<file path="config.mk">
export PLATFORM = asap7
export DESIGN_NAME = pipe_ctrl_regs
export DESIGN_NICKNAME = d
export VERILOG_FILES = /design/src/rtl/pipe_ctrl_regs.sv
export SDC_FILE = /design/constraint.sdc
export NUM_CORES = 1
export LEC_CHECK = 0
export ABC_AREA = 1
export ABC_CLOCK_PERIOD_IN_PS = 230
export BUFFER_PORTS_ARGS = -buffer_cell BUFx2_ASAP7_75t_R
export CORE_UTILIZATION = 40
export CORNER = TC
export CTS_CLUSTER_DIAMETER = 10
export CTS_CLUSTER_SIZE = 8
export DETAILED_ROUTE_END_ITERATION = 16
export PLACE_DENSITY_LB_ADDON = 0.3
export RECOVER_POWER = 50
export SLEW_MARGIN = 10
export SYNTH_ARGS = -nofsm -noshare
export SYNTH_HDL_FRONTEND = slang
export SYNTH_SLANG_ARGS = --single-unit
</file>
<file path="constraint.sdc">
# times in ps, capacitances in fF
create_clock -name clk -period 230 [get_ports clk]
set_input_delay 11.5 -clock clk [delete_from_list [all_inputs] [get_ports clk]]
set_output_delay 11.5 -clock clk [all_outputs]
set_load 10 [all_outputs]
</file>
<file path="src/rtl/pipe_ctrl_regs.sv">
// +--------------------------------------------------------------------------+
// | pipe_ctrl_regs : control-side D->E->M->W register chain with mul/div     |
// | hold in E, branch clear of D and a retired-instruction counter.          |
// | Revision: 1.0                                                            |
// +--------------------------------------------------------------------------+
`default_nettype none

module pipe_ctrl_regs #(
   parameter int MD_CYCLES = 4,
   parameter int RETIRE_W  = 16
) (
   input  logic                clk,
   input  logic                reset,
   input  logic [4:0]          RsD_i,
   input  logic [4:0]          RtD_i,
   input  logic [4:0]          WriteRegD_i,
   input  logic                RegWriteD_i,
   input  logic                MemtoRegD_i,
   input  logic                MulDivD_i,
   input  logic                StallF_i,
   input  logic                StallD_i,
   input  logic                FlushE_i,
   input  logic                PCSrcD_i,
   output logic [4:0]          RsE_o,
   output logic [4:0]          RtE_o,
   output logic [4:0]          WriteRegE_o,
   output logic                RegWriteE_o,
   output logic                MemtoRegE_o,
   output logic [4:0]          WriteRegM_o,
   output logic                RegWriteM_o,
   output logic                MemtoRegM_o,
   output logic [4:0]          WriteRegW_o,
   output logic                RegWriteW_o,
   output logic                EnF_o,
   output logic                EnD_o,
   output logic                ClrD_o,
   output logic                MdStall_o,
   output logic [RETIRE_W-1:0] RetireCount_o
);

   localparam int CNT_W = (MD_CYCLES > 1) ? $clog2(MD_CYCLES) : 1;
   localparam logic [CNT_W-1:0] MD_LOAD = CNT_W'(MD_CYCLES - 1);

   logic [4:0]          RsE_q, RsE_d, RtE_q, RtE_d, WriteRegE_q, WriteRegE_d;
   logic                RegWriteE_q, RegWriteE_d, MemtoRegE_q, MemtoRegE_d;
   logic                ValidE_q, ValidE_d;
   logic [4:0]          WriteRegM_q, WriteRegM_d;
   logic                RegWriteM_q, RegWriteM_d, MemtoRegM_q, MemtoRegM_d;
   logic                ValidM_q, ValidM_d;
   logic [4:0]          WriteRegW_q, WriteRegW_d;
   logic                RegWriteW_q, RegWriteW_d, ValidW_q, ValidW_d;
   logic [CNT_W-1:0]    md_cnt_q, md_cnt_d;
   logic [RETIRE_W-1:0] RetireCount_q, RetireCount_d;
   logic                md_stall;

   assign md_stall = (md_cnt_q != '0);

   always_comb begin
      RsE_d       = RsE_q;
      RtE_d       = RtE_q;
      WriteRegE_d = WriteRegE_q;
      RegWriteE_d = RegWriteE_q;
      MemtoRegE_d = MemtoRegE_q;
      ValidE_d    = ValidE_q;
      md_cnt_d    = md_cnt_q;
      // A running mul/div owns E: it outranks the hazard unit's flush.
      if (md_stall) begin
         md_cnt_d = md_cnt_q - CNT_W'(1);
      end else if (FlushE_i) begin
         RsE_d       = '0;
         RtE_d       = '0;
         WriteRegE_d = '0;
         RegWriteE_d = 1'b0;
         MemtoRegE_d = 1'b0;
         ValidE_d    = 1'b0;
      end else begin
         RsE_d       = RsD_i;
         RtE_d       = RtD_i;
         WriteRegE_d = WriteRegD_i;
         RegWriteE_d = RegWriteD_i;
         MemtoRegE_d = MemtoRegD_i;
         ValidE_d    = 1'b1;
         if (MulDivD_i) md_cnt_d = MD_LOAD;
      end

      WriteRegM_d = md_stall ? 5'd0 : WriteRegE_q;
      RegWriteM_d = md_stall ? 1'b0 : RegWriteE_q;
      MemtoRegM_d = md_stall ? 1'b0 : MemtoRegE_q;
      ValidM_d    = md_stall ? 1'b0 : ValidE_q;

      WriteRegW_d = WriteRegM_q;
      RegWriteW_d = RegWriteM_q;
      ValidW_d    = ValidM_q;

      RetireCount_d = ValidW_q ? RetireCount_q + RETIRE_W'(1) : RetireCount_q;
   end

   always_ff @(posedge clk) begin
      if (reset) begin
         RsE_q         <= '0;
         RtE_q         <= '0;
         WriteRegE_q   <= '0;
         RegWriteE_q   <= 1'b0;
         MemtoRegE_q   <= 1'b0;
         ValidE_q      <= 1'b0;
         WriteRegM_q   <= '0;
         RegWriteM_q   <= 1'b0;
         MemtoRegM_q   <= 1'b0;
         ValidM_q      <= 1'b0;
         WriteRegW_q   <= '0;
         RegWriteW_q   <= 1'b0;
         ValidW_q      <= 1'b0;
         md_cnt_q      <= '0;
         RetireCount_q <= '0;
      end else begin
         RsE_q         <= RsE_d;
         RtE_q         <= RtE_d;
         WriteRegE_q   <= WriteRegE_d;
         RegWriteE_q   <= RegWriteE_d;
         MemtoRegE_q   <= MemtoRegE_d;
         ValidE_q      <= ValidE_d;
         WriteRegM_q   <= WriteRegM_d;
         RegWriteM_q   <= RegWriteM_d;
         MemtoRegM_q   <= MemtoRegM_d;
         ValidM_q      <= ValidM_d;
         WriteRegW_q   <= WriteRegW_d;
         RegWriteW_q   <= RegWriteW_d;
         ValidW_q      <= ValidW_d;
         md_cnt_q      <= md_cnt_d;
         RetireCount_q <= RetireCount_d;
      end
   end

   assign RsE_o         = RsE_q;
   assign RtE_o         = RtE_q;
   assign WriteRegE_o   = WriteRegE_q;
   assign RegWriteE_o   = RegWriteE_q;
   assign MemtoRegE_o   = MemtoRegE_q;
   assign WriteRegM_o   = WriteRegM_q;
   assign RegWriteM_o   = RegWriteM_q;
   assign MemtoRegM_o   = MemtoRegM_q;
   assign WriteRegW_o   = WriteRegW_q;
   assign RegWriteW_o   = RegWriteW_q;
   assign RetireCount_o = RetireCount_q;
   assign MdStall_o     = md_stall;
   assign EnF_o         = ~(StallF_i | md_stall);
   assign EnD_o         = ~(StallD_i | md_stall);
   assign ClrD_o        = PCSrcD_i & EnD_o;

endmodule

`default_nettype wire
</file>
==> results of run 1 <==
## power by group
part	internal, mW	switching [mW]	total, mW
Clock	0.0303	0.0819	0.112
Combinational	0.0561	0.0887	0.145
Sequential	0.278	0.00539	0.284
## metal layers
metal,routed length [um],global-route usage,up-vias
M6,0,0,0
M1,-,-,994
M2,214,0.1244,1199
M5,29,0.02553,0
M3,293,0.1286,116
M4,55,0.03323,39
M7,0,0,-
## state kept, by name, indices dropped and copies added, names as in the netlist, 2 cells and up
name / cells
RtE_o: 5
WriteRegW_o: 5
md_cnt_q: 2
RetireCount_o: 16
WriteRegE_o: 5
RsE_o: 5
WriteRegM_o: 5
## path summary, 6_finish.rpt
check | start | endpoint | slack, ps | depth (start not counted)
setup / recovery | md_cnt_q[0] | MdStall_o | 8 | 3
hold / removal | FlushE_i | md_cnt_q[0] | 9 | 5
setup reg to reg | RetireCount_o[5] | RetireCount_o[15] | 18 | 6
hold reg to reg | ValidM_q | ValidW_q | 46 | 1
## cell families (layout without fill, tap and decap cells)
group,after synthesis,count (layout),synth area share
buffers and inverters,66,187,0.1079
and+or+nand+nor,90,90,0.2844
DFF,51,51,0.4626
AOI/OAI and AO/OA,39,39,0.1451
## layout by cell type, fill, tap and decap left out, types with 2 or more instances in the layout
cell / instances
OAI21x1: 7
AOI21x1: 2
NAND2x1: 12
DFFHQNx1: 51
NOR2x2: 9
AND2x2: 18
NOR2x1: 20
OA211x2: 2
BUFx3: 11
AO21x1: 3
BUFx2: 116
AND2x4: 2
INVx2: 3
INVx1: 50
OA21x2: 7
INVx3: 4
AO22x1: 17
AND3x1: 22
NAND2x2: 4
## timing repair
| action | CTS | global route |
|---|---|---|
| resized for setup | 5 | 4 |
| pin swaps | 1 | 1 |
| hold buffers | 40 | 0 |
| endpoints found under the setup margin | 3 | 4 |
| setup buffers | 4 | 0 |
| hold endpoints to repair | 28 | 0 |
## per-stage QoR
step / TNS [ps] / total power, mW / instances / hold slack (ps)
final: 0 / 0.5406 / 431 / 9.158
after global routing: -6.814 / 0.5561 / 431 / 5.741
after global placement: 0 / 0.4191 / 379 / 47.52
after floorplan: 0 / 0.3991 / 246 / 33.84
after detailed placement: 0 / 0.4198 / 379 / 48.22
after CTS: 0 / 0.5417 / 431 / 7.491
## area by class of cell
type | count | area [um2]
clock inverter | 2 | 0.1458
timing repair buffer | 122 | 9.127
clock buffer | 6 | 0.4374
inverter | 57 | 2.712
sequential | 51 | 14.87
multi-input combinational | 129 | 13.81
tap | 64 | 1.866
fill | 406 | 34.02
## worst reg2reg max path, delay by kind of cell, from the launching register on
family,cells,stage delay (ps)
simple gates,5,103
flops,1,80
compound gates,1,17
==> reports/metrics.cfg, run 1 <==
[pwr]
p_leak_nw = 38.18
ir_worst_vdd_mv = 3.680
powerDensity_nw_per_um2 = 12580

[routing]
drc = 0
first_pass_iters = 2
wirelength_um = 592
vias_per_cell = 5.448
route.vias.total = 2348
drtIter0Drc = 65
avgRoutedWirePerCell_um = 1.374
ant_nets = 0

[clock_network]
cts-root-buf = BUFx2
clk_latency_ps = 57
clk_pin_slew_worst_paths_ps = 45
cts_tree = done
clock_path_buffers = 2
numCtsBuffers = 5
h-tree-depth = 2
clock-sinks = 51

[timing]
layout_worst_path_cycle_share = 0.9670
slew_headroom = 0.7952
max_freq_mhz = 4496
grt_setup_unrepaired = true
finalSetupViolations = 0
worst_slew_pin_slew_ps = 65.53
fin_crit_ps = 222.4
worst_slack_ps = 7.600
drv_slew = 0
hold_violations = 0
clock_skew_ps = 5.993

[final_layout]
syn2layout_area_growth_pct = 33.65
nets = 390
antenna_cells = 0
drive_above_1_share = 0.4932
final_util = 0.5581
final_area_um2 = 42.97

[place]
pre_cts_slack_ps = 19.36
dp_hpwl_um = 440.7
io_buffers = 73
place_area_um2 = 38.96
gp_congestion = 0.5357

[global_route]
grt_max_degree = 29
grt_usage = 0.06386
grt_pass1_wl_mm = 1.012
grt_pass1_vias = 2376
grt_remaining_overflow = 0

[floorplan]
core_area_um2 = 76.98
dieArea_um2 = 120.2
fp.dieH_um = 10.97
rows = 32
die_w_um = 10.97
io_pins = 74
initial_core_util = 0.4176

[synth]
syn_area_um2 = 32.15
ys_seq_elements = 51
synthArstFlopShare = 0
synth_flop_cell = DFFHQNx1
synth_top_area_frac = 0.4626
synth_nets = 270
netlist_top_cells_count = DFFHQNx1, INVx1, AND3x1, NOR2x1, AND2x2
netlist-cell-type-count = 25
synthCells = 246
synth_most_common_cell = DFFHQNx1
yosysSeqAreaShare = 0.4626
synthTopCellsByArea = DFFHQNx1, AO22x1, INVx1
syn_area_per_cell_um2 = 0.1307
yosysTopAreaCell = DFFHQNx1
ys_warn_count = 1

[setup_path]
crit_path_max_fanout = 20
cp.arrival_ps = 211
cp_cell_sequence = AND2x4 > INVx6 > BUFx2
slowest_delay_ps = 64
cpMaxStageDelayCell = DFFHQNx1
endpoint_kind = output pin
crit_buf_inv = 2
worst-setup-path-type = register to output pin
startpoint_type = register
crit_required_ps = 219
cp_top_family = flip-flops

[worst_hold_path]
hp-class = primary input to register

[run_status]
outcome = complete, no violations

[flow_run]
maxCapViolations = 0

(Power assumes the default switching activity.)
==> inputs of run 2 (changes only) <==
--- a/config.mk
+++ b/config.mk
@@ -14,7 +14,7 @@
 export CTS_CLUSTER_SIZE = 8
 export DETAILED_ROUTE_END_ITERATION = 16
 export PLACE_DENSITY_LB_ADDON = 0.3
-export RECOVER_POWER = 50
+export REMOVE_ABC_BUFFERS = 1
 export SLEW_MARGIN = 10
 export SYNTH_ARGS = -nofsm -noshare
 export SYNTH_HDL_FRONTEND = slang
==> run 2 against run 1 <==
Effect of this change:
- the run now ends with negative setup slack unresolved
- worst hold slack worse by 2.5 ps
- routed wire length is 2.4% lower
- clock power is 9% higher
- sequential power hardly changed
- critical endpoint is now ClrD_o
- largest cell class unchanged
==> reports/metrics.cfg, run 2 (synthesis gave the netlist of run 1 again) <==
[floorplan]
rows = 32  ; unchanged
die_w_um = 10.97  ; unchanged
io_pins = 74  ; unchanged
dieArea_um2 = 120.2  ; unchanged
fp.dieH_um = 10.97  ; unchanged
initial_core_util = 0.4176  ; unchanged
core_area_um2 = 76.98  ; unchanged

[setup_path]
slowest_delay_ps = 69  ; +5 ps
rr_worst_depth = 6  ; unchanged
cp.arrival_ps = 223  ; +12 ps
cp_num_cells = 4  ; +1
worst-setup-path-type = register to output pin
endpoint_kind = output pin
startpoint_type = register
crit_buf_inv = 2  ; unchanged
crit_required_ps = 219  ; about the same
crit_path_max_fanout = 3  ; -85%
cp_top_family = flip-flops
cpMaxStageDelayCell = DFFHQNx1
cp_cell_sequence = AND2x4 > BUFx12f > AND3x1 > BUFx6f

[final_layout]
largest_reg_flops = 16  ; unchanged
antenna_cells = 0  ; unchanged
syn2layout_area_growth_pct = 34.10
final_area_um2 = 43.11  ; +0.34%
nets = 388  ; -0.51%
final_common_cell = BUFx2
drive_above_1_share = 0.4932  ; about the same
final_cell_count_no_fill = 429  ; -0.46%
final_util = 0.5600  ; +0.001894
most-common-layout-cells = BUFx2, DFFHQNx1, INVx1
fillers = 428  ; +5.4%

[place]
gp_congestion = 0.5427  ; +1.3%
place_inst = 378  ; -0.26%
dp_hpwl_um = 422.4  ; -4.2%
io_buffers = 73  ; unchanged
place_area_um2 = 38.87  ; -0.22%

[clock_network]
clock-sinks = 51  ; unchanged
clk_latency_ps = 57  ; about the same
clock_path_buffers = 2  ; unchanged
cts-root-buf = BUFx2
h-tree-depth = 2  ; unchanged
cts_tree = done
clk_pin_slew_worst_paths_ps = 44  ; about the same
numCtsBuffers = 5  ; unchanged

[routing]
ant_nets = 0  ; unchanged
wirelength_um = 578  ; -2.4%
route.vias.total = 2291  ; -2.4%
avgRoutedWirePerCell_um = 1.347  ; -1.9%
drc = 0  ; unchanged
first_pass_iters = 4  ; +2
drtIter0Drc = 22  ; -66%
vias_per_cell = 5.340  ; -2.0%

[flow_run]
maxCapViolations = 0  ; unchanged

[global_route]
grt_util_m3 = 0.1172  ; -0.01142
m4_usage = 0.03855  ; +0.005317
grt_remaining_overflow = 0  ; unchanged
grt_pass1_vias = 2332  ; -1.9%
grt_pass1_wl_um = 990  ; -2.2%
grt_usage = 0.06296  ; -0.0008989
grt_max_degree = 29  ; unchanged
grtUsagem2 = 0.1278  ; +0.003415
grt.busiest_layer = M2

[pwr]
p_leak_nw = 38.53  ; +0.93%
power_mw = 0.5528  ; +2.3%
ir_worst_vdd_mv = 3.630  ; -1.4%
powerDensity_nw_per_um2 = 12820  ; +1.9%

[timing]
max_freq_mhz = 4265  ; -5.1%
drv_slew = 0  ; unchanged
hold_violations = 0  ; unchanged
final.setup.tns_ps = -6.966  ; -6.966 ps
grt_setup_unrepaired = true
clock_skew_ps = 5.895  ; -0.09729 ps
slew_headroom = 0.8091  ; +0.01387
worst_slew_pin_slew_ps = 61.09  ; -4.439 ps
layout_worst_path_cycle_share = 1.019  ; +0.05248
finalSetupViolations = 2  ; +2
fin_crit_ps = 234.5  ; +12.07 ps
worst_slack_ps = -4.472  ; -12.07 ps

[worst_hold_path]
hp-class = primary input to register
min_path_cells = 5  ; unchanged

[run_status]
violations = negative setup slack
outcome = finished, violations left

==> run 2: cell count changes in the layout (fill, tap and decap cells not counted), sizes merged <==
cell | previous run | this run
INV | 59 | 57
==> run 2: report_power, final <==
group	switching, mW	internal, mW	total [mW]
registers	0.00540	0.278	0.284
logic	0.0888	0.0585	0.147
clock network	0.0797	0.0422	0.122
total	0.174	0.379	0.553
==> run 2: final cells by class <==
cell class | instances | area, um2 | share of cell area
multi-input cells | 129 | 13.82 | 0.3206
flip-flops and latches | 51 | 14.87 | 0.3449
repair buffers | 120 | 9.200 | 0.2134
clock buffers | 8 | 0.6707 | 0.01556
inverters | 57 | 2.683 | 0.06223
well taps | 64 | 1.866 | 0.04329
==> run 2: worst paths after layout <==
path                     from                to  slack [ps]
setup / recovery  md_cnt_q[1]            ClrD_o          -4
hold / removal       FlushE_i       md_cnt_q[0]           7
hold reg to reg      ValidM_q          ValidW_q          43
setup reg to reg     ValidW_q  RetireCount_o[9]          21
==> run 2: timing repair <==
action                                  in CTS  in global routing
resized for setup                           11                  3
hold buffers                                40                  0
setup buffers                                2                  1
pin swaps                                    2                  2
endpoints found under the hold margin       28                  0
endpoints found under the setup margin       3                  5
==> run 2: metrics by stage <==
step	hold slack (ps)	setup slack, ps
after floorplan	7.000	6.547
after global placement	46.85	24.11
after detailed placement	46.88	21.81
after CTS	5.360	-11.38
after global routing	5.166	-12.88
final	6.679	-4.472
==> run 2: worst register-to-register path, stage delays in order, from the launching register on <==
cell and delay [ps]:
DFFHQNx1 75, INVx3 23, AND3x4 36, NAND2x2 21, INVx2 16, NAND2x1 11
AOI21x1 12
==> run 2: layer usage <==
metal / vias to the layer above / wire [um]
M7: - / 0
M6: 0 / 0
M5: 0 / 31
M4: 43 / 62
M3: 119 / 260
M2: 1139 / 223
M1: 990 / -
==> inputs of run 3 (changes only) <==
--- a/config.mk
+++ b/config.mk
@@ -8,13 +8,14 @@
 export ABC_AREA = 1
 export ABC_CLOCK_PERIOD_IN_PS = 230
 export BUFFER_PORTS_ARGS = -buffer_cell BUFx2_ASAP7_75t_R
-export CORE_UTILIZATION = 40
+export CORE_UTILIZATION = 52
 export CORNER = TC
 export CTS_CLUSTER_DIAMETER = 10
 export CTS_CLUSTER_SIZE = 8
 export DETAILED_ROUTE_END_ITERATION = 16
 export PLACE_DENSITY_LB_ADDON = 0.3
 export REMOVE_ABC_BUFFERS = 1
+export SKIP_LAST_GASP = 1
 export SLEW_MARGIN = 10
 export SYNTH_ARGS = -nofsm -noshare
 export SYNTH_HDL_FRONTEND = slang
==> run 3 against run 2 <==
Effect of this change:
- the flow now finishes without violations
- sequential power about the same
- clock power grew 38%
- via count up 0.26%
- flip-flop and latch count unchanged
- total power is 8.7% higher
- setup slack better by 14 ps
- design area grew 0.91%
- combinational power about the same
- clock skew increased by 0.64 ps
- clock-buffer cell count fell by 2
- worst hold slack worse by 2.6 ps
- global-route usage up 1.4 points
- largest power group unchanged
==> reports/metrics.cfg, run 3 (synthesis gave the netlist of run 1 again) <==
[clock_network]
clk_latency_ps = 60  ; +3 ps
h-tree-depth = 2  ; unchanged
numCtsBuffers = 5  ; unchanged
clock_path_buffers = 2  ; unchanged
cts-root-buf = BUFx2
cts_tree = done
clk_pin_slew_worst_paths_ps = 52  ; +8 ps
clock-sinks = 51  ; unchanged

[worst_hold_path]
hold_end = md_cnt_q[0]
worstHoldStart = FlushE_i
hp-class = primary input to register
min_path_cells = 5  ; unchanged

[routing]
avgRoutedWirePerCell_um = 1.414  ; +4.9%
drtIter0Drc = 54  ; +150%
ant_nets = 0  ; unchanged
route.vias.total = 2297  ; +0.26%
m3_length_um = 298  ; +15%
wl_m4_um = 61  ; -1.6%
drc = 0  ; unchanged
vias_per_cell = 5.430  ; +1.7%
first_pass_iters = 3  ; -1
wl_m2_um = 201  ; -9.9%
wirelength_um = 598  ; +3.5%

[setup_path]
endpoint_kind = output pin
slowest_delay_ps = 66  ; -3 ps
cp_cell_sequence = AND2x4 > AND3x1 > BUFx6f
rr_worst_depth = 6  ; unchanged
cp_top_family = flip-flops
crit_path_max_fanout = 4  ; +1
reg2reg_from = RetireCount_o[5]
crit_required_ps = 219  ; about the same
cp.arrival_ps = 209  ; -14 ps
crit_buf_inv = 1  ; -1
worst-setup-path-type = register to output pin
timing.rr.end = RetireCount_o[15]
r2r_slack_ps = 18  ; -4 ps
startpoint_type = register
cpMaxStageDelayCell = DFFHQNx1

[timing]
finalSetupViolations = 0  ; -2
max_freq_mhz = 4535  ; +6.3%
clock_skew_ps = 6.537  ; +0.6415 ps
slew_headroom = 0.8083  ; about the same
drv_slew = 0  ; unchanged
fin_crit_ps = 220.5  ; -13.95 ps
hold_violations = 0  ; unchanged
layout_worst_path_cycle_share = 0.9588  ; -0.06063
worst_slack_ps = 9.474  ; +13.95 ps
final.setup.tns_ps = 0  ; +6.966 ps
worst_slew_pin_slew_ps = 61.35  ; +0.2578 ps
grt_setup_unrepaired = true

[floorplan]
die_w_um = 9.862  ; -10%
io_pins = 74  ; unchanged
core_area_um2 = 59.19  ; -23%
rows = 28  ; -13%
fp.dieH_um = 9.862  ; -10%
dieArea_um2 = 97.26  ; -19%
initial_core_util = 0.5431  ; +0.1255

[final_layout]
syn2layout_area_growth_pct = 35.33
final_util = 0.7350  ; +0.1749
drive_above_1_share = 0.4959  ; +0.002762
antenna_cells = 0  ; unchanged
nets = 390  ; +0.52%
largest_reg_flops = 16  ; unchanged
final_common_cell = BUFx2
final_area_um2 = 43.51  ; +0.91%
most-common-layout-cells = BUFx2, DFFHQNx1, INVx1

[place]
dp_hpwl_um = 419.2  ; -0.76%
gp_congestion = 0.5567  ; +2.6%
io_buffers = 73  ; unchanged
place_area_um2 = 38.55  ; -0.83%
pre_cts_slack_ps = 20.03  ; -1.787 ps

[global_route]
grt_pass1_vias = 2330  ; -0.086%
grt_pass1_wl_um = 959  ; -3.1%
grt_max_degree = 29  ; unchanged
grt_usage = 0.07670  ; +0.01374
grt_remaining_overflow = 0  ; unchanged

[pwr]
ir_worst_vdd_mv = 6.348  ; +75%
power_mw = 0.6007  ; +8.7%
p_leak_nw = 39.21  ; +1.8%
powerDensity_nw_per_um2 = 13810  ; +7.7%

[run_status]
outcome = complete, no violations

[flow_run]
maxCapViolations = 0  ; unchanged

[run 3: routing by layer]
layer	global-route usage	up-vias	part of all wire
M1	-	994	-
M2	0.1384	1158	0.34
M3	0.1565	101	0.50
M4	0.04453	44	0.10
M5	0.03599	0	0.060
M6	0	0	0
M7	0	-	0
[run 3: power breakdown]
| group | leakage [nW] | total, mW | internal, mW | switching, mW |
|---|---|---|---|---|
| registers | 11.3 | 0.283 | 0.278 | 0.00528 |
| clock network | 1.39 | 0.168 | 0.0730 | 0.0951 |
| logic | 26.6 | 0.149 | 0.0574 | 0.0917 |
[run 3: repair_timing]
item	CTS	global route
hold endpoints to repair	29	0
setup endpoints to repair	3	14
setup buffers	4	1
resized for setup	5	8
hold buffers	40	0
gates cloned	0	1
pin swaps	1	2
[run 3: final cells by class]
cell class | instances | area [um2]
fill | 290 | 15.69
inverter | 57 | 2.712
timing repair buffer | 121 | 9.113
clock inverter | 2 | 0.4666
sequential | 51 | 14.87
timing repair inverter | 1 | 0.08748
multi-input combinational | 129 | 13.82
tap | 56 | 1.633
clock buffer | 6 | 0.8019
[run 3: worst max-delay path by stage]
stage                      start                end  slack [ps]  cells past startpoint
4_1_cts              md_cnt_q[1]              EnF_o         0.8                      4
6_report             md_cnt_q[1]             ClrD_o           9                      3
3_3_place_gp         md_cnt_q[0]     WriteRegE_o[1]          25                      3
5_1_grt              md_cnt_q[1]             ClrD_o        -0.3                      3
3_5_place_dp         md_cnt_q[0]     WriteRegE_o[1]          20                      3
2_1_floorplan  RetireCount_o[14]  RetireCount_o[15]           7                      6
[run 3: metrics by stage]
step           hold WS [ps]  std cells
6_report              4.090        423
5_1_grt               1.220        423
4_1_cts               1.235        421
3_5_place_dp          47.08        369
3_3_place_gp          46.54        369
2_1_floorplan         7.000        237
[run 3: worst register-to-register path: stages, from the launching register on]
cell      delay, ps
DFFHQNx1         81
NOR2x1           27
NAND2x1          21
NOR2x2           20
NAND2x2          21
OAI21x1          16
NOR2x2           12
